Note: the PDK is modified. The flow below ran on ASAP7 with modified .lib files, in which the cells' delays, pin capacitances and power were randomly rescaled. The results are therefore not those of the original ASAP7. The other PDK files (.lef, .gds, wire RC) are unchanged.

### config.mk
export PLATFORM = asap7
export DESIGN_NAME = pipeline_hazard_ctrl
export DESIGN_NICKNAME = d
export VERILOG_FILES = /design/src/rtl/pipe_ctrl_pkg.sv /design/src/rtl/pipeline_hazard_ctrl_load_use_detect.sv /design/src/rtl/pipeline_hazard_ctrl.sv
export SDC_FILE = /design/constraint.sdc
export NUM_CORES = 1
export LEC_CHECK = 0
export BUFFER_PORTS_ARGS = -buffer_cell BUFx3_ASAP7_75t_R
export CORE_UTILIZATION = 40
export CORNER = WC
export CTS_CLUSTER_SIZE = 10
export DETAILED_ROUTE_END_ITERATION = 8
export GPL_ROUTABILITY_DRIVEN = 0
export PLACE_DENSITY = 0.8
export SLEW_MARGIN = 5
export SYNTH_ARGS = -nofsm -noshare
export SYNTH_HDL_FRONTEND = slang
export SYNTH_SLANG_ARGS = --single-unit
export WC_NLDM_LIB_FILES = /design/modified/asap7sc7p5t_AO_RVT_SS_nldm_211120.lib /design/modified/asap7sc7p5t_INVBUF_RVT_SS_nldm_220122.lib /design/modified/asap7sc7p5t_OA_RVT_SS_nldm_211120.lib /design/modified/asap7sc7p5t_SIMPLE_RVT_SS_nldm_211120.lib /design/modified/asap7sc7p5t_SEQ_RVT_SS_nldm_220123.lib
### constraint.sdc
# times in ps, capacitances in fF
create_clock -name clk_i -period 737 [get_ports clk_i]
set_input_delay 147.4 -clock clk_i [delete_from_list [all_inputs] [get_ports clk_i]]
set_output_delay 147.4 -clock clk_i [all_outputs]
set_load 0.5 [all_outputs]
### src/rtl/pipe_ctrl_pkg.sv
// Shared encodings for the pipeline hazard controller: FSM states, RV opcodes,
// and the decode that tells whether an opcode reads rs2.
package pipe_ctrl_pkg;

  typedef enum logic [1:0] {
    IDLE     = 2'd0,
    RUN      = 2'd1,
    MEM_WAIT = 2'd2
  } state_e;

  localparam logic [6:0] OP_RTYPE  = 7'b0110011;
  localparam logic [6:0] OP_ITYPE  = 7'b0010011;
  localparam logic [6:0] OP_LOAD   = 7'b0000011;
  localparam logic [6:0] OP_STORE  = 7'b0100011;
  localparam logic [6:0] OP_BRANCH = 7'b1100011;

  // Only R-type, stores and branches actually source rs2.
  function automatic logic uses_rs2(input logic [6:0] opcode);
    case (opcode)
      OP_RTYPE, OP_STORE, OP_BRANCH: uses_rs2 = 1'b1;
      OP_ITYPE, OP_LOAD:             uses_rs2 = 1'b0;
      default:                       uses_rs2 = 1'b0;
    endcase
  endfunction

endpackage

### src/rtl/pipeline_hazard_ctrl_load_use_detect.sv
// Combinational load-use detector: load in EX writes a register the ID
// instruction reads.
module load_use_detect
  import pipe_ctrl_pkg::*;
(
  input  logic [6:0] id_opcode_i,
  input  logic [4:0] id_rs1_i,
  input  logic [4:0] id_rs2_i,
  input  logic       ex_memread_i,
  input  logic [4:0] ex_rd_i,
  output logic       hazard_o
);

  logic rs1_match;
  logic rs2_match;

  assign rs1_match = (ex_rd_i == id_rs1_i);
  assign rs2_match = uses_rs2(id_opcode_i) && (ex_rd_i == id_rs2_i);
  assign hazard_o  = ex_memread_i && (ex_rd_i != 5'd0) && (rs1_match || rs2_match);

endmodule

### src/rtl/pipeline_hazard_ctrl.sv
// Pipeline sequencer: PC/IF-ID/ID-EX enables for load-use, branch flush and
// data-memory waits. Optional PIPE_HAZARD_PERF_CNT_EN adds stall/flush counters.
module pipeline_hazard_ctrl
  import pipe_ctrl_pkg::*;
#(
  parameter int unsigned MAX_WAIT = 15
) (
  input  logic        clk_i,
  input  logic        rst_i,
  input  logic        start_i,
  input  logic [6:0]  id_opcode_i,
  input  logic [4:0]  id_rs1_i,
  input  logic [4:0]  id_rs2_i,
  input  logic        ex_memread_i,
  input  logic [4:0]  ex_rd_i,
  input  logic        id_branch_taken_i,
  input  logic        mem_busy_i,
  output logic        pc_write_o,
  output logic        ifid_write_o,
  output logic        ifid_flush_o,
  output logic        idex_bubble_o,
  output logic        pipe_hold_o,
  output logic        mem_timeout_o,
  output logic [1:0]  state_o,
  output logic [31:0] stall_cnt_o,
  output logic [31:0] flush_cnt_o
);

  localparam int unsigned WAIT_W = $clog2(MAX_WAIT + 1);
  localparam logic [WAIT_W-1:0] WAIT_MAX = WAIT_W'(MAX_WAIT);

  state_e            state_q;
  state_e            state_d;
  logic [WAIT_W-1:0] wait_cnt_q;
  logic [WAIT_W-1:0] wait_cnt_inc;
  logic              timeout_q;
  logic              hazard;

  load_use_detect u_load_use_detect (
    .id_opcode_i  (id_opcode_i),
    .id_rs1_i     (id_rs1_i),
    .id_rs2_i     (id_rs2_i),
    .ex_memread_i (ex_memread_i),
    .ex_rd_i      (ex_rd_i),
    .hazard_o     (hazard)
  );

  always_ff @(posedge clk_i or negedge rst_i) begin
    if (!rst_i) state_q <= IDLE;
    else        state_q <= state_d;
  end

  // Next state and pipeline controls; a MEM_WAIT release cycle behaves like RUN.
  always_comb begin
    state_d       = state_q;
    pc_write_o    = 1'b0;
    ifid_write_o  = 1'b0;
    ifid_flush_o  = 1'b0;
    idex_bubble_o = 1'b0;
    pipe_hold_o   = 1'b0;
    case (state_q)
      IDLE: begin
        ifid_flush_o  = 1'b1;
        idex_bubble_o = 1'b1;
        if (start_i) state_d = RUN;
      end
      RUN, MEM_WAIT: begin
        if (mem_busy_i) begin
          pipe_hold_o = 1'b1;
        end else if (hazard) begin
          idex_bubble_o = 1'b1;
        end else begin
          pc_write_o   = 1'b1;
          ifid_write_o = 1'b1;
          ifid_flush_o = id_branch_taken_i;
        end
        if (state_q == RUN) begin
          if (!start_i)        state_d = IDLE;
          else if (mem_busy_i) state_d = MEM_WAIT;
        end else if (!mem_busy_i) begin
          state_d = RUN;
        end
      end
      default: state_d = IDLE;
    endcase
  end

  assign wait_cnt_inc = wait_cnt_q + WAIT_W'(1);

  // Wait watchdog: counter saturates at MAX_WAIT, flag is sticky until reset.
  always_ff @(posedge clk_i or negedge rst_i) begin
    if (!rst_i) begin
      wait_cnt_q <= '0;
      timeout_q  <= 1'b0;
    end else if (state_q == MEM_WAIT) begin
      if (!mem_busy_i) begin
        wait_cnt_q <= '0;
      end else if (wait_cnt_q != WAIT_MAX) begin
        wait_cnt_q <= wait_cnt_inc;
        if (wait_cnt_inc == WAIT_MAX) timeout_q <= 1'b1;
      end
    end
  end

  assign mem_timeout_o = timeout_q;
  assign state_o       = state_q;

`ifdef PIPE_HAZARD_PERF_CNT_EN
  logic [31:0] stall_cnt_q;
  logic [31:0] flush_cnt_q;
  logic        stall_inc;
  logic        flush_inc;

  assign stall_inc = (state_q == MEM_WAIT) || ((state_q == RUN) && hazard);
  assign flush_inc = (state_q != IDLE) && ifid_flush_o;

  always_ff @(posedge clk_i or negedge rst_i) begin
    if (!rst_i) begin
      stall_cnt_q <= '0;
      flush_cnt_q <= '0;
    end else begin
      if (stall_inc) stall_cnt_q <= stall_cnt_q + 32'd1;
      if (flush_inc) flush_cnt_q <= flush_cnt_q + 32'd1;
    end
  end

  assign stall_cnt_o = stall_cnt_q;
  assign flush_cnt_o = flush_cnt_q;
`else
  assign stall_cnt_o = 32'd0;
  assign flush_cnt_o = 32'd0;
`endif

endmodule

### asap7_excerpts/config.mk
# Excerpt of asap7/config.mk
# A value set with ?= is a default, which the design's own settings replace.
export DONT_USE_CELLS          = *x1p*_ASAP7* *xp*_ASAP7*
export DONT_USE_CELLS          += SDF* ICG*
export PLACE_DENSITY ?= 0.60
export MIN_ROUTING_LAYER       ?= M2
export MIN_CLK_ROUTING_LAYER   ?= M4
export MAX_ROUTING_LAYER       ?= M7
### asap7_excerpts/tech.lef
# Excerpt of asap7/lef/asap7_tech_1x_201209.lef
LAYER M2
  TYPE ROUTING ;
  DIRECTION HORIZONTAL ;
  WIDTH 0.018 ;
  PITCH 0.045 0.036 ;
END M2
LAYER M3
  TYPE ROUTING ;
  DIRECTION VERTICAL ;
  PITCH 0.036 ;
  WIDTH 0.018 ;
END M3
LAYER M4
  TYPE ROUTING ;
  DIRECTION HORIZONTAL ;
  PITCH 0.048 ;
  WIDTH 0.024 ;
END M4
LAYER M5
  TYPE ROUTING ;
  DIRECTION VERTICAL ;
  PITCH 0.048 ;
  WIDTH 0.024 ;
END M5
LAYER M6
  TYPE ROUTING ;
  DIRECTION HORIZONTAL ;
  PITCH 0.064 ;
  WIDTH 0.032 ;
END M6
LAYER M7
  TYPE ROUTING ;
  DIRECTION VERTICAL ;
  PITCH 0.064 ;
  WIDTH 0.032 ;
  TYPE ROUTING ;
  DIRECTION VERTICAL ;
END M7
# Excerpt of asap7/lef/asap7sc7p5t_28_R_1x_220121a.lef
SITE asap7sc7p5t
  CLASS CORE ;
  SIZE 0.054 BY 0.270 ;
END asap7sc7p5t
### asap7_excerpts/setRC.tcl
# Excerpt of asap7/setRC.tcl
# kohm/um and fF/um, for estimates until the routed wires are extracted.
set_layer_rc -layer M2 -resistance 4.62311E-02 -capacitance 1.84542E-01
set_layer_rc -layer M3 -resistance 3.63251E-02 -capacitance 1.53955E-01
set_layer_rc -layer M4 -resistance 2.03083E-02 -capacitance 1.89434E-01
set_layer_rc -layer M5 -resistance 1.93005E-02 -capacitance 1.71593E-01
set_layer_rc -layer M6 -resistance 1.18619E-02 -capacitance 1.76146E-01
set_layer_rc -layer M7 -resistance 1.25311E-02 -capacitance 1.47030E-01
set_wire_rc -signal -resistance 3.23151E-02 -capacitance 1.73323E-01
set_wire_rc -clock -resistance 5.13971E-02 -capacitance 1.44549E-01
### asap7_excerpts/modified/cells.lib
/* Modified .lib (not the original ASAP7 values) */
/* An excerpt, not the whole library; the values are the modified ones that the flow read. Cells:
   for some kinds of gate, the type with the most instances after synthesis of the first run. It
   also covers part of the worst setup path after synthesis of the first run. Some of that path's
   arcs have their delay table, with only the index points near the path's slews and loads. Where
   several tables fit an arc's edges, the slowest sets its delay; tables that set no delay on this
   path are left out. Further tables are examples, with their first few index points only. Units and
   nominal conditions, the same in each file, are given once. Everything else is left out. */
/* /design/modified/asap7sc7p5t_AO_RVT_SS_nldm_211120.lib (modified) */
library (asap7sc7p5t_AO_RVT_SS_nldm_211120) {
  delay_model : table_lookup;
  capacitive_load_unit (1,ff);
  leakage_power_unit : "1pW";
  time_unit : "1ps";
  voltage_unit : "1V";
  nom_voltage : 0.63;
  lu_table_template (delay_template_7x7_x1) {
    variable_1 : input_net_transition;
    variable_2 : total_output_net_capacitance;
  }
  cell (AO21x1_ASAP7_75t_R) {
    area : 0.08748;
    leakage_power () {
      value : 1260.5;
    }
    pin (Y) {
      direction : output;
      function : "(A1 * A2) + (B)";
      timing () {
        related_pin : "A1";
        timing_sense : positive_unate;
        timing_type : combinational;
        cell_rise (delay_template_7x7_x1) {
          index_1 ("5, 10");
          index_2 ("0.72, 1.44");
          values ( \
            "17.4166, 21.1227", \
            "18.3078, 22.0162" \
          );
        }
      }
    }
    pin (A1) {
      direction : input;
      capacitance : 0.601972;
      rise_capacitance : 0.601972;
      fall_capacitance : 0.59326;
    }
    pin (A2) {
      direction : input;
      capacitance : 0.618055;
      rise_capacitance : 0.617776;
      fall_capacitance : 0.618055;
    }
    pin (B) {
      direction : input;
      capacitance : 0.619095;
      rise_capacitance : 0.614649;
      fall_capacitance : 0.619095;
    }
  }
}
/* /design/modified/asap7sc7p5t_INVBUF_RVT_SS_nldm_220122.lib (modified) */
library (asap7sc7p5t_INVBUF_RVT_SS_nldm_211120) {
  lu_table_template (delay_template_7x7_x1) {
    variable_1 : input_net_transition;
    variable_2 : total_output_net_capacitance;
  }
  power_lut_template (power_template_7x7_x1) {
    variable_1 : input_transition_time;
    variable_2 : total_output_net_capacitance;
  }
  cell (BUFx2_ASAP7_75t_R) {
    area : 0.0729;
    leakage_power () {
      value : 1263.55;
    }
    pin (Y) {
      direction : output;
      function : "A";
      timing () {
        related_pin : "A";
        timing_sense : positive_unate;
        timing_type : combinational;
        cell_fall (delay_template_7x7_x1) {
          index_1 ("10, 20, 40");
          index_2 ("1.44, 2.88, 5.76");
          values ( \
            "23.1803, 26.8398, 33.0893", \
            "26.0371, 29.7095, 35.9507", \
            "31.5915, 35.2699, 41.4863" \
          );
        }
      }
      internal_power () {
        related_pin : "A";
        rise_power (power_template_7x7_x1) {
          index_1 ("5, 10, 20");
          index_2 ("1.44, 2.88, 5.76");
          values ( \
            "0.102701, 0.107378, 0.111039", \
            "0.101281, 0.105802, 0.109502", \
            "0.098157, 0.101988, 0.105894" \
          );
        }
      }
    }
    pin (A) {
      direction : input;
      capacitance : 0.58754;
      rise_capacitance : 0.58754;
      fall_capacitance : 0.587395;
    }
  }
  cell (INVx1_ASAP7_75t_R) {
    area : 0.04374;
    leakage_power () {
      value : 926.377;
    }
    pin (Y) {
      direction : output;
      function : "!A";
      timing () {
        related_pin : "A";
        timing_sense : negative_unate;
        timing_type : combinational;
        cell_rise (delay_template_7x7_x1) {
          index_1 ("5, 10, 20");
          index_2 ("0.72, 1.44");
          values ( \
            "11.1284, 16.3781", \
            "13.1102, 18.3961", \
            "17.0352, 22.4323" \
          );
        }
      }
    }
    pin (A) {
      direction : input;
      capacitance : 0.769759;
      rise_capacitance : 0.769759;
      fall_capacitance : 0.768889;
    }
  }
}
/* /design/modified/asap7sc7p5t_OA_RVT_SS_nldm_211120.lib (modified) */
library (asap7sc7p5t_OA_RVT_SS_nldm_211120) {
  lu_table_template (delay_template_7x7_x1) {
    variable_1 : input_net_transition;
    variable_2 : total_output_net_capacitance;
  }
  cell (OA21x2_ASAP7_75t_R) {
    area : 0.10206;
    leakage_power () {
      value : 2944.9;
    }
    pin (Y) {
      direction : output;
      function : "(A1 * B) + (A2 * B)";
      timing () {
        related_pin : "A1";
        timing_sense : positive_unate;
        timing_type : combinational;
        cell_fall (delay_template_7x7_x1) {
          index_1 ("10, 20, 40");
          index_2 ("1.44, 2.88");
          values ( \
            "34.5853, 39.4536", \
            "36.6967, 41.5795", \
            "41.0633, 45.9139" \
          );
        }
      }
    }
    pin (A1) {
      direction : input;
      capacitance : 0.584826;
      rise_capacitance : 0.579497;
      fall_capacitance : 0.584826;
    }
    pin (A2) {
      direction : input;
      capacitance : 0.618933;
      rise_capacitance : 0.618933;
      fall_capacitance : 0.618045;
    }
    pin (B) {
      direction : input;
      capacitance : 0.606033;
      rise_capacitance : 0.606033;
      fall_capacitance : 0.599124;
    }
  }
  cell (OA31x2_ASAP7_75t_R) {
    area : 0.2187;
    pin (Y) {
      direction : output;
      function : "(A1 * B1) + (A2 * B1) + (A3 * B1)";
      timing () {
        related_pin : "B1";
        timing_sense : positive_unate;
        timing_type : combinational;
        when : "(A1 * !A2 * !A3)";
        cell_fall (delay_template_7x7_x1) {
          index_1 ("10, 20, 40, 80");
          index_2 ("1.44, 2.88");
          values ( \
            "38.7954, 44.4799", \
            "42.0317, 47.7164", \
            "49.0244, 54.6973", \
            "61.9156, 67.5815" \
          );
        }
      }
    }
    pin (A1) {
      direction : input;
      capacitance : 0.936111;
      rise_capacitance : 0.924767;
      fall_capacitance : 0.936111;
    }
    pin (A2) {
      direction : input;
      capacitance : 0.940966;
      rise_capacitance : 0.932251;
      fall_capacitance : 0.940966;
    }
    pin (A3) {
      direction : input;
      capacitance : 1.14466;
      rise_capacitance : 1.14466;
      fall_capacitance : 1.14108;
    }
    pin (B1) {
      direction : input;
      capacitance : 0.53142;
      rise_capacitance : 0.53142;
      fall_capacitance : 0.524921;
    }
  }
}
/* /design/modified/asap7sc7p5t_SIMPLE_RVT_SS_nldm_211120.lib (modified) */
library (asap7sc7p5t_SIMPLE_RVT_SS_nldm_211120) {
  lu_table_template (delay_template_7x7_x1) {
    variable_1 : input_net_transition;
    variable_2 : total_output_net_capacitance;
  }
  power_lut_template (power_template_7x7_x1) {
    variable_1 : input_transition_time;
    variable_2 : total_output_net_capacitance;
  }
  cell (AND2x2_ASAP7_75t_R) {
    area : 0.08748;
    leakage_power () {
      value : 1874.52;
    }
    pin (Y) {
      direction : output;
      function : "(A * B)";
      timing () {
        related_pin : "A";
        timing_sense : positive_unate;
        timing_type : combinational;
        cell_rise (delay_template_7x7_x1) {
          index_1 ("5, 10");
          index_2 ("1.44, 2.88, 5.76");
          values ( \
            "25.4984, 30.6112, 39.6162", \
            "26.7834, 31.8936, 40.9049" \
          );
        }
      }
    }
    pin (A) {
      direction : input;
      capacitance : 0.657819;
      rise_capacitance : 0.657819;
      fall_capacitance : 0.642616;
    }
    pin (B) {
      direction : input;
      capacitance : 0.72087;
      rise_capacitance : 0.720135;
      fall_capacitance : 0.72087;
    }
  }
  cell (NAND2x1_ASAP7_75t_R) {
    area : 0.08748;
    leakage_power () {
      value : 1009.7;
    }
    pin (Y) {
      direction : output;
      function : "(!A) + (!B)";
      timing () {
        related_pin : "A";
        timing_sense : negative_unate;
        timing_type : combinational;
        cell_rise (delay_template_7x7_x1) {
          index_1 ("5, 10, 20");
          index_2 ("0.72, 1.44");
          values ( \
            "17.0587, 22.4678", \
            "18.9325, 24.388", \
            "22.9641, 28.3865" \
          );
        }
      }
    }
    pin (A) {
      direction : input;
      capacitance : 1.07288;
      rise_capacitance : 1.07288;
      fall_capacitance : 1.03521;
    }
    pin (B) {
      direction : input;
      capacitance : 1.07236;
      rise_capacitance : 1.07225;
      fall_capacitance : 1.07236;
    }
  }
  cell (NOR2x1_ASAP7_75t_R) {
    area : 0.08748;
    leakage_power () {
      value : 1825.92;
    }
    pin (Y) {
      direction : output;
      function : "(!A * !B)";
      timing () {
        related_pin : "A";
        timing_sense : negative_unate;
        timing_type : combinational;
        cell_rise (delay_template_7x7_x1) {
          index_1 ("5, 10");
          index_2 ("0.72, 1.44");
          values ( \
            "13.108, 17.4791", \
            "14.6422, 19.0457" \
          );
        }
      }
    }
    pin (A) {
      direction : input;
      capacitance : 1.42911;
      rise_capacitance : 1.3879;
      fall_capacitance : 1.42911;
    }
    pin (B) {
      direction : input;
      capacitance : 1.45259;
      rise_capacitance : 1.45259;
      fall_capacitance : 1.44998;
    }
  }
  cell (OR3x1_ASAP7_75t_R) {
    area : 0.08748;
    leakage_power () {
      value : 1009.46;
    }
    pin (Y) {
      direction : output;
      function : "(A) + (B) + (C)";
    }
    pin (A) {
      direction : input;
      capacitance : 0.82926;
      rise_capacitance : 0.82926;
      fall_capacitance : 0.828143;
    }
    pin (B) {
      direction : input;
      capacitance : 0.771464;
      rise_capacitance : 0.761507;
      fall_capacitance : 0.771464;
    }
    pin (C) {
      direction : input;
      capacitance : 0.77225;
      rise_capacitance : 0.75876;
      fall_capacitance : 0.77225;
    }
  }
  cell (OR5x1_ASAP7_75t_R) {
    area : 0.11664;
    pin (Y) {
      direction : output;
      function : "(A) + (B) + (C) + (D) + (E)";
      timing () {
        related_pin : "E";
        timing_sense : positive_unate;
        timing_type : combinational;
        cell_fall (delay_template_7x7_x1) {
          index_1 ("10, 20");
          index_2 ("0.72, 1.44, 2.88");
          values ( \
            "61.0317, 67.0615, 76.5807", \
            "62.6564, 68.6755, 78.1753" \
          );
        }
      }
    }
    pin (A) {
      direction : input;
      capacitance : 0.729418;
      rise_capacitance : 0.729418;
      fall_capacitance : 0.726274;
    }
    pin (B) {
      direction : input;
      capacitance : 0.656456;
      rise_capacitance : 0.64704;
      fall_capacitance : 0.656456;
    }
    pin (C) {
      direction : input;
      capacitance : 0.654123;
      rise_capacitance : 0.641865;
      fall_capacitance : 0.654123;
    }
    pin (D) {
      direction : input;
      capacitance : 0.656056;
      rise_capacitance : 0.641617;
      fall_capacitance : 0.656056;
    }
    pin (E) {
      direction : input;
      capacitance : 0.712222;
      rise_capacitance : 0.69629;
      fall_capacitance : 0.712222;
    }
  }
  cell (TIEHIx1_ASAP7_75t_R) {
    area : 0.04374;
    leakage_power () {
      value : 1.06081;
    }
    pin (H) {
      direction : output;
      function : "1";
    }
  }
  cell (XOR2x1_ASAP7_75t_R) {
    area : 0.17496;
    pin (Y) {
      direction : output;
      function : "(A * !B) + (!A * B)";
      timing () {
        related_pin : "A";
        timing_sense : positive_unate;
        timing_type : combinational;
        when : "!B";
        cell_fall (delay_template_7x7_x1) {
          index_1 ("5, 10");
          index_2 ("0.72, 1.44");
          values ( \
            "40.3275, 43.8936", \
            "41.782, 45.3729" \
          );
        }
      }
    }
    pin (A) {
      direction : input;
      capacitance : 1.77355;
      rise_capacitance : 1.77355;
      fall_capacitance : 1.753;
    }
    pin (B) {
      direction : input;
      capacitance : 1.78324;
      rise_capacitance : 1.78324;
      fall_capacitance : 1.72478;
    }
  }
  cell (XOR2x2_ASAP7_75t_R) {
    area : 0.16038;
    leakage_power () {
      value : 4213.16;
    }
    pin (Y) {
      direction : output;
      function : "(A * !B) + (!A * B)";
      internal_power () {
        related_pin : "B";
        when : "!A";
        rise_power (power_template_7x7_x1) {
          index_1 ("5, 10, 20");
          index_2 ("1.44, 2.88, 5.76");
          values ( \
            "0.192541, 0.19843, 0.205048", \
            "0.191358, 0.19701, 0.203683", \
            "0.189761, 0.195187, 0.201734" \
          );
        }
      }
    }
    pin (A) {
      direction : input;
      capacitance : 1.06754;
      rise_capacitance : 0.987219;
      fall_capacitance : 1.06754;
    }
    pin (B) {
      direction : input;
      capacitance : 1.13546;
      rise_capacitance : 1.13546;
      fall_capacitance : 1.12537;
    }
  }
}
/* /design/modified/asap7sc7p5t_SEQ_RVT_SS_nldm_220123.lib (modified) */
library (asap7sc7p5t_SEQ_RVT_SS_nldm_220123) {
  lu_table_template (delay_template_7x7) {
    variable_1 : input_net_transition;
    variable_2 : total_output_net_capacitance;
  }
  power_lut_template (passive_power_template_7x1) {
    variable_1 : input_transition_time;
  }
  cell (DFFASRHQNx1_ASAP7_75t_R) {
    area : 0.37908;
    leakage_power () {
      value : 3884.26;
    }
    pin (QN) {
      direction : output;
      function : "IQN";
      timing () {
        related_pin : "CLK";
        timing_sense : non_unate;
        timing_type : rising_edge;
        cell_rise (delay_template_7x7) {
          index_1 ("5, 10, 20");
          index_2 ("0.72, 1.44, 2.88");
          values ( \
            "56.5583, 62.6564, 72.7683", \
            "57.9398, 64.049, 74.1579", \
            "60.7285, 66.8435, 76.9537" \
          );
        }
      }
    }
    pin (CLK) {
      direction : input;
      capacitance : 0.546817;
      rise_capacitance : 0.546817;
      fall_capacitance : 0.546079;
      internal_power () {
        when : "(!D * !RESETN * !SETN * !QN)";
        rise_power (passive_power_template_7x1) {
          index_1 ("5, 10, 20");
          values ( \
            "0.273826, 0.271798, 0.268586" \
          );
        }
      }
    }
    pin (D) {
      direction : input;
      capacitance : 0.665042;
      rise_capacitance : 0.665042;
      fall_capacitance : 0.657333;
    }
    pin (RESETN) {
      direction : input;
      capacitance : 0.887072;
      rise_capacitance : 0.887072;
      fall_capacitance : 0.883343;
    }
    pin (SETN) {
      direction : input;
      capacitance : 1.29328;
      rise_capacitance : 1.29328;
      fall_capacitance : 1.29263;
    }
    ff (IQN,IQNN) {
      clear : "!SETN";
      clocked_on : "CLK";
      next_state : "!D";
      preset : "!RESETN";
    }
  }
}
Results with the modified .lib:
* Word-level counts from Yosys, hierarchy flattened
Index checks and enable logic that the tools add are counted.
W data, S select, Z words.
** Word-level totals
- Word-level logic and storage cells :: 48
- Bits in registers :: 7
- Input bits :: 28
** Operators by class
- Mux-type cells :: 20
- $add $sub $neg :: 1
- Reductions and logical operators :: 11
- Equal/unequal tests :: 13
** Operator list (number)
- $eq A7 B6 Y1 const B :: 2
- $eq A5 B5 Y1 :: 2
- $mux W1 :: 10
- $mux W2 :: 5
- $mux W4 :: 2
- $ne A4 B4 Y1 const B :: 2
- $eq A7 B7 Y1 const B :: 1
- $reduce_bool A5 Y1 :: 1
- $add A4 B1 Y4 const B :: 1
- $eq A4 B4 Y1 const B :: 1
- $pmux W1 S2 :: 2
- $pmux W2 S2 :: 1
- $reduce_and A4 Y1 :: 1
- $logic_and A1 B1 Y1 :: 3
- $ne A3 B3 Y1 const B :: 1
- $reduce_and A3 Y1 :: 1
- $reduce_or A3 Y1 :: 1
- $eq A2 B1 Y1 const B :: 1
- $eq A2 B2 Y1 const B :: 1
- $logic_not A2 Y1 :: 1
- $ne A2 B1 Y1 const B :: 1
- $ne A2 B2 Y1 const B :: 1
- $reduce_and A2 Y1 :: 1
- $reduce_or A2 Y1 :: 1
- $logic_or A1 B1 Y1 :: 1

* Depth between registers and ports, before layout
Gate-level depths: netlist of the first run.
- Depth after elaboration :: 9
- Gate-level depth with buffers :: 5

* Modules after synthesis
From an unflattened synthesis of the first run, not the netlist that was laid out.
** Second synthesis, totals
- Cell total of the unflattened synthesis :: 131
- Area, all modules :: 13.953 um^2
** By module, submodules not included
- pipeline_hazard_ctrl :: area each 11.445 um^2, sequential area each 2.654 um^2, instances 1, cells each 113
- load_use_detect :: area each 2.508 um^2, sequential area each 0.000 um^2, instances 1, cells each 18

* Worst setup path after synthesis of the first run
Ideal clock, no wire load.
- Path type :: input to output
- Start :: input ex_rd_i[4]
- End :: output pc_write_o
- Arrival :: 350.2 ps
- Slack :: 239.4 ps
- Required time :: 589.6 ps
- Stages on the path :: 5
- Path buffers :: 1
- Cell sequence :: XOR2x1 -> OR5x1 -> OA31x2 -> OA21x2 -> BUFx2
** On the way
- Longest elaborated chain between the ends :: 7
- Elaborated cells between the ends (all ways) :: 10
- Those cells by class :: eq/ne: 2; mux: 3; reduce/logical: 5
** RTL lines
- from (decl) :: RTL line pipeline_hazard_ctrl.sv:15 : input logic [4:0] ex_rd_i,
- $eq A5 B5 Y1 :: RTL line pipeline_hazard_ctrl_load_use_detect.sv:18 : assign rs2_match = uses_rs2(id_opcode_i) && (ex_rd_i == id_rs2_i);
- $logic_and A1 B1 Y1 :: RTL line pipeline_hazard_ctrl_load_use_detect.sv:18
- $logic_or A1 B1 Y1 :: RTL line pipeline_hazard_ctrl_load_use_detect.sv:19 : assign hazard_o = ex_memread_i && (ex_rd_i != 5'd0) && (rs1_match || rs2_match);
- $logic_and A1 B1 Y1 (*) :: RTL line pipeline_hazard_ctrl_load_use_detect.sv:19
- $mux W1 (*) (3 in series)
- to (decl) :: RTL line pipeline_hazard_ctrl.sv:18 : output logic pc_write_o,
Mark *: on every way between the ends. The rest lies on a longest branch, timed or not.

* Worst setup path after layout of the first run
- Start :: input ex_rd_i[4]
- End :: output ifid_write_o
** On the way
- Longest elaborated chain between the ends :: 7
- Elaborated cells between the ends (all ways) :: 10
- Those cells by class :: eq/ne: 2; mux: 3; reduce/logical: 5
** RTL lines
- $eq A5 B5 Y1 :: RTL line pipeline_hazard_ctrl_load_use_detect.sv:18
- $logic_and A1 B1 Y1 :: RTL line pipeline_hazard_ctrl_load_use_detect.sv:18
- $logic_or A1 B1 Y1 :: RTL line pipeline_hazard_ctrl_load_use_detect.sv:19
- $logic_and A1 B1 Y1 (*) :: RTL line pipeline_hazard_ctrl_load_use_detect.sv:19
- $mux W1 (*) :: RTL line pipeline_hazard_ctrl.sv:70 : end else if (hazard) begin
- $mux W1 (*) :: RTL line pipeline_hazard_ctrl.sv:68 : if (mem_busy_i) begin
- $mux W1 (*) :: RTL line pipeline_hazard_ctrl.sv:61 : case (state_q)
- to (decl) :: RTL line pipeline_hazard_ctrl.sv:19 : output logic ifid_write_o,
Marks and branches as above.

* Cells and area after synthesis of the first run, for the excerpt's cell types
** Instances and area
- BUFx2 :: number 65, area of all instances 4.738 um^2
- XOR2x2 :: number 9, area of all instances 1.443 um^2
- DFFASRHQNx1 :: number 7, area of all instances 2.654 um^2
- OA21x2 :: number 6, area of all instances 0.612 um^2
- INVx1 :: number 6, area of all instances 0.262 um^2
- AND2x2 :: number 5, area of all instances 0.437 um^2
- OR3x1 :: number 5, area of all instances 0.437 um^2
- AO21x1 :: number 4, area of all instances 0.350 um^2
- NAND2x1 :: number 4, area of all instances 0.350 um^2
- XOR2x1 :: number 2, area of all instances 0.350 um^2
- OR5x1 :: number 2, area of all instances 0.233 um^2
- OA31x2 :: number 1, area of all instances 0.219 um^2
- NOR2x1 :: number 1, area of all instances 0.087 um^2
- TIEHIx1 :: number 1, area of all instances 0.044 um^2
- types not in the excerpt (13) :: number 15, area of all instances 1.604 um^2
- total :: number 133, area of all instances 13.822 um^2

* Slew, load and delay along the worst setup path after synthesis of the first run
Ideal clock, no wire load.
** Launch
- Path type :: input to output
- Input arrival :: 147.4 ps
** Arcs
- XOR2x1 :: pins A->Y, edges fall->fall, input slew 0.0 ps, fanout 1, load 0.71 fF, cell delay 38.8 ps
- OR5x1 :: pins E->Y, edges fall->fall, input slew 17.7 ps, fanout 1, load 0.52 fF, cell delay 60.6 ps
- OA31x2 :: pins B1->Y, edges fall->fall, input slew 20.4 ps, fanout 3, load 2.20 fF, cell delay 45.2 ps
- OA21x2 :: pins A1->Y, edges fall->fall, input slew 22.4 ps, fanout 2, load 1.09 fF, cell delay 36.0 ps
- BUFx2 :: pins A->Y, edges fall->fall, input slew 14.8 ps, fanout 1, load 0.50 fF, cell delay 22.2 ps
** At the end point
- Arrival :: 350.2 ps
- Required time :: 589.6 ps
- Slack :: 239.4 ps

Results with the modified .lib:
==> run_results.csv, run 1 <==
group,metric,value,unit
clock_tree,cts_resized,0,
logic_synthesis,syn_area,13.82,um2
power_and_ir_drop,switching_share,0.3688,
clock_tree,cts_sinks,7,
critical_path,crit_fanout,3,
logic_synthesis,yosys_warnings,1,
flow_run,cap_violations,0,
clock_tree,path_clk_slew,20,ps
logic_synthesis,ys_seq_elements,7,
floorplan,die_w,7.878,um
clock_tree,clk_latency,44,ps
clock_tree,cts_hold_buf,0,
logic_synthesis,synthCells,133,
route,drt-m2-wl,77,um
timing,setup_viol,0,
timing,rsz0062_at_grt,"false",
cells_and_area,diodes,0,
clock_tree,root_buffer,"BUFx2",
status,outcome,"completed",
cells_and_area,nFillCells,214,
timing,finalCritPeriodShare,0.7182,
grt,grt.total_usage,0.05704,
route,wl_m3,104,um
clock_tree,cts-htree-levels,1,
grt,grt_pass1_vias,1081,
critical_path,path_class,"input port to primary output",
power_and_ir_drop,ir_worst_vdd,0.001522,V
route,totalWireLength,286,um
timing,setup_tns,0,ps
timing,final-hold-violation-count,0,
cells_and_area,final_core_util,0.5000,
clock_tree,cts_tree,"built",
logic_synthesis,syn_avg_cell_area,0.1039,um2
critical_path,cp-end-kind,"primary output",
route,routedWlPerCell,1.318,um
grt,overflow,0,
timing,max_freq,1889,MHz
critical_path,critPathArrivalTime,382,ps
grt,grt_pass1_wl,442,um
grt,grt_max_degree,8,
route,drtIter0Drc,0,
timing,hold_ws,68.99,ps
critical_path,cp.required,590,ps
timing,relSlewSlack,0.6609,
cells_and_area,nNetsFinal,204,
clock_tree,cts_buffers,3,
logic_synthesis,yosys_most_used_dff,"DFFASRHQNx1",
place,io_buffers,35,
floorplan,core_area,33.07,um2
route,num_vias,1006,
route,viasPerCell,4.636,
power_and_ir_drop,power_frac_comb,0.424,
timing,worst_slew_pin_slew,108.5,ps
timing,post-route-min-period,529.3,ps
logic_synthesis,synthDistinctLibCells,27,
timing,skew,2.591,ps
place,dp_hpwl,272.7,um
floorplan,ios,100,
logic_synthesis,synth_top_area_frac,0.3428,
clock_tree,cts_setup_buffers,0,
logic_synthesis,yosys-top-cells-area,"BUFx2 (34%), DFFASRHQNx1 (19%), XOR2x2 (10%)",
route,drtPass1Iterations,1,
power_and_ir_drop,switching_power,0.01582,mW
logic_synthesis,synth-seq-area-share,0.1920,
floorplan,start_util,0.4180,
timing,slew_violations,0,
clock_tree,clock_path_buffers,2,
route,route.antenna.remaining_nets,0,
route,m4_length,55,um
floorplan,die_h,7.878,um
power_and_ir_drop,power.leakage,132.6,nW
power_and_ir_drop,clkPwrFrac,0.160,
route,drc,0,
place,dpl.cell_count,213,
logic_synthesis,synth-async-reset-ratio,1.000,
cells_and_area,drive_above_1_share,0.3714,
floorplan,rows,21,
cells_and_area,stdcell_count,217,
critical_path,cp-start-kind,"input port",
floorplan,die_area,62.06,um2
hold_path,hp-class,"flip-flop to flip-flop",
logic_synthesis,synth_top_cell_by_area,"BUFx2",
power_and_ir_drop,p_per_area,2594,mW/mm2
cells_and_area,syn_to_final_growth,19.62,%
power_and_ir_drop,p_int,0.02694,mW
power_and_ir_drop,pwr-share-seq,0.416,
## metrics by stage
stage	area [um2]	total power [mW]	setup slack, ps
4_1_cts	16.53	0.04297	206.4
5_1_grt	16.53	0.04475	201.3
6_report	16.53	0.04290	207.7
3_3_place_gp	16.24	0.03576	209.2
3_5_place_dp	16.24	0.03611	206.4
2_1_floorplan	16.84	0.03434	239.4
## layout by cell type, fill, tap and decap left out, types with 2 or more instances in the layout
master | Yosys | routed
BUFx2 | 65 | 4
AND3x1 | 2 | 2
XOR2x2 | 9 | 9
NAND2x1 | 4 | 4
OR5x1 | 2 | 2
DFFASRHQNx1 | 7 | 7
TIEHIx1 | 1 | 7
OAI21x1 | 2 | 2
INVx1 | 6 | 6
AND2x2 | 5 | 5
BUFx3 | 0 | 35
OR3x1 | 5 | 5
TIELOx1 | 1 | 64
OA21x2 | 6 | 6
AO21x1 | 4 | 4
XOR2x1 | 2 | 2
## synthesized netlist by cell type (all sizes together), types with 2 or more instances
cell       instances
XOR2              11
NAND2              4
OAI21              2
BUF               66
INV                8
OR5                3
AND3               2
OA21               6
AO21               4
AND2               5
OR3                5
DFFASRHQN          7
## per-layer routing
metal	up-vias	share of wire	global-route usage
M2	460	0.27	0.09443
M5	0	0.17	0.05836
M7	-	0	0
M1	373	-	-
M3	115	0.36	0.08723
M6	0	0	0
M4	58	0.19	0.05208
## cells by family (layout without fill, tap and decap cells)
logic type / count (synthesis) / count (layout) / share of synthesized area
AOI/OAI and AO/OA: 16 / 16 / 0.1297
DFF: 7 / 7 / 0.1920
xor gates and xnor gates: 11 / 11 / 0.1297
buffers and inverters: 74 / 47 / 0.3829
and+or+nand+nor: 23 / 23 / 0.1593
other: 2 / 71 / 0.006329
## path summary, 6_finish.rpt
path | start | end | slack (ps) | cells after the start
setup / recovery | ex_rd_i[4] | ifid_write_o | 208 | 6
hold / removal | mem_timeout_o | mem_timeout_o | 69 | 1
setup reg to reg | state_o[0] | mem_timeout_o | 440 | 4
hold reg to reg | mem_timeout_o | mem_timeout_o | 69 | 1
max in group asynchronous | rst_i | state_o[1] | 624 | 1
min in group asynchronous | rst_i | wait_cnt_q[0] | 100 | 1
## critical path, stage by stage
cell and delay, ps:
BUFx3 22, XOR2x1 44, OR5x1 62, OA31x2 46, OA21x2 38, BUFx3 21
## layout make-up
type	count	area (um2)	area share
Clock buffer	4	0.2916	0.01764
Inverter	8	0.4082	0.02469
Multi-Input combinational cell	50	5.788	0.3501
Sequential cell	7	2.654	0.1605
Tap cell	42	1.225	0.07407
Tie cell	71	3.106	0.1878
Timing Repair Buffer	35	3.062	0.1852
## sequential cells by signal, summed over array words and instances (netlist names)
| signal | flops |
|---|---|
| mem_timeout_o | 1 |
| state_o | 2 |
| wait_cnt_q | 4 |
## power groups by stage
stage	Sequential (mW)	Combinational, mW	Clock [mW]
final	0.0178	0.0182	0.00688
after CTS	0.0178	0.0181	0.00704
after floorplan	0.0170	0.0173	0
after global routing	0.0180	0.0194	0.00735
after global placement	0.0180	0.0178	0
after detailed placement	0.0180	0.0181	0
Note: power is estimated with default switching activity, not from simulation.
==> run 2, diff against run 1 <==
--- a/config.mk
+++ b/config.mk
@@ -6,12 +6,12 @@
 export NUM_CORES = 1
 export LEC_CHECK = 0
 export BUFFER_PORTS_ARGS = -buffer_cell BUFx3_ASAP7_75t_R
-export CORE_UTILIZATION = 40
+export CORE_UTILIZATION = 39
 export CORNER = WC
 export CTS_CLUSTER_SIZE = 10
 export DETAILED_ROUTE_END_ITERATION = 8
 export GPL_ROUTABILITY_DRIVEN = 0
-export PLACE_DENSITY = 0.8
+export PLACE_DENSITY = 0.78
 export SLEW_MARGIN = 5
 export SYNTH_ARGS = -nofsm -noshare
 export SYNTH_HDL_FRONTEND = slang
==> constraint.sdc (replaced) <==
# times in ps, capacitances in fF
create_clock -name clk_i -period 491 [get_ports clk_i]
set_input_delay 98.2 -clock clk_i [delete_from_list [all_inputs] [get_ports clk_i]]
set_output_delay 98.2 -clock clk_i [all_outputs]
set_load 0.5 [all_outputs]
Results with the modified .lib:
==> run_results.csv, run 2 (same netlist as run 1, synthesis figures left out) <==
group,metric,value,unit
critical_path,cp_cell_sequence,"BUFx3, XOR2x1, OR5x1, OA31x2, OA21x2, BUFx3",
floorplan,die_w,7.953,um
critical_path,critPathArrivalTime,332,ps
grt,grt.total_usage,0.05649,
flow_run,cap_violations,0,
cells_and_area,nNetsFinal,205,
status,outcome,"completed",
clock_tree,path_clk_slew,20,ps
route,drtIter0Drc,9,
floorplan,ios,100,
floorplan,die_h,7.953,um
grt,overflow,0,
timing,rsz0062_at_grt,"false",
timing,setup_viol,0,
critical_path,cp.required,393,ps
grt,grt_pass1_vias,1084,
cells_and_area,fin_area,16.61,um2
hold_path,hp-class,"input port to asynchronous set/reset pin",
clock_tree,root_buffer,"BUFx2",
clock_tree,cts_setup_buffers,0,
timing,skew,2.677,ps
grt,grt_max_degree,8,
cells_and_area,final_core_util,0.4976,
critical_path,crit_fanout,3,
critical_path,crit_slowest_cell,"OR5x1",
cells_and_area,drive_above_1_share,0.3750,
clock_tree,cts_resized,0,
place,pre_cts_slack,59.45,ps
clock_tree,clk_latency,44,ps
timing,hold_ws,50.91,ps
critical_path,cp-start-kind,"input port",
timing,slew_violations,0,
cells_and_area,layout_commonest_cell,"TIELOx1",
critical_path,cpPeakStageDelay,62,ps
route,totalWireLength,280,um
route,drc,0,
cells_and_area,nFillCells,217,
clock_tree,clock_path_buffers,2,
route,num_vias,1018,
critical_path,crit_top_cell,"BUFx3",
route,viasPerCell,4.670,
timing,setup_tns,0,ps
timing,final-hold-violation-count,0,
floorplan,die_area,63.25,um2
timing,post-route-min-period,430.0,ps
floorplan,start_util,0.4142,
critical_path,cp-end-kind,"primary output",
floorplan,rows,21,
clock_tree,cts_hold_buf,0,
clock_tree,cts_tree,"built",
route,drtPass1Iterations,2,
place,io_buffers,35,
timing,worst_slack,60.99,ps
power_and_ir_drop,power.leakage,133.2,nW
grt,grt_pass1_wl,438,um
critical_path,path_class,"input port to primary output",
power_and_ir_drop,p_per_area,3872,mW/mm2
timing,finalCritPeriodShare,0.8758,
power_and_ir_drop,ir_worst_vdd,0.002638,V
cells_and_area,layout_common_cells,"TIELOx1 (64), BUFx3 (35), XOR2x2 (9)",
cells_and_area,largest_register_ffs,4,
cells_and_area,largest_register,"wait_cnt_q",
floorplan,core_area,33.37,um2
timing,worst_slew_pin_slew,93.94,ps
timing,relSlewSlack,0.7064,
route,route.antenna.remaining_nets,0,
clock_tree,cts_buffers,3,
place,place_area,16.32,um2
timing,max_freq,2326,MHz
cells_and_area,diodes,0,
route,routedWlPerCell,1.284,um
clock_tree,cts-htree-levels,1,
clock_tree,cts_sinks,7,
cells_and_area,syn_to_final_growth,20.15,%
place,dp_hpwl,268.3,um
-- run 2: cell types whose count changed in the layout (fill, tap and decap cells not counted), sizes merged --
cell / before / now
BUF: 39 / 40
-- run 2: layer usage --
layer / part of all wire / routed length, um / track usage
M2: 0.22 / 62 / 0.07692
M3: 0.36 / 100 / 0.08771
M4: 0.22 / 61 / 0.06489
M5: 0.20 / 56 / 0.06020
M6: 0 / 0 / 0
M7: 0 / 0 / 0
-- run 2: power breakdown --
part           internal [mW]  total (mW)  switching, mW
combinational         0.0151      0.0280         0.0127
sequential            0.0206      0.0260        0.00532
clock                0.00481      0.0104        0.00556
total                 0.0405      0.0643         0.0236
-- run 2: final timing paths --
path                       slack (ps)     startpoint            end  depth (start not counted)
min                                51          rst_i  wait_cnt_q[0]                          1
max                                61     ex_rd_i[4]   ifid_write_o                          6
min in group clk_i                 70  mem_timeout_o  mem_timeout_o                          1
min reg2reg                        70  mem_timeout_o  mem_timeout_o                          1
max reg2reg                       196     state_o[0]  mem_timeout_o                          5
max in group asynchronous         427          rst_i     state_o[1]                          1
-- run 2: worst max-delay path: cells and delay by family --
family          cells  cell delay [ps]
simple gates        1               62
buf+inv             2               44
xor+xnor            1               44
compound gates      2               84
-- run 2: area by class of cell --
class | instances | area, um2 | share of cell area
Clock buffer | 4 | 0.2916 | 0.01756
Inverter | 8 | 0.4082 | 0.02458
Multi-Input combinational cell | 50 | 5.788 | 0.3486
Sequential cell | 7 | 2.654 | 0.1598
Tap cell | 42 | 1.225 | 0.07375
Tie cell | 71 | 3.106 | 0.1870
Timing Repair Buffer | 36 | 3.135 | 0.1888
-- run 2: through the flow --
stage	total power, mW	std cells
after floorplan	0.05145	202
after global placement	0.05378	214
after detailed placement	0.05388	214
after CTS	0.06442	218
after global routing	0.06746	218
final	0.06430	218
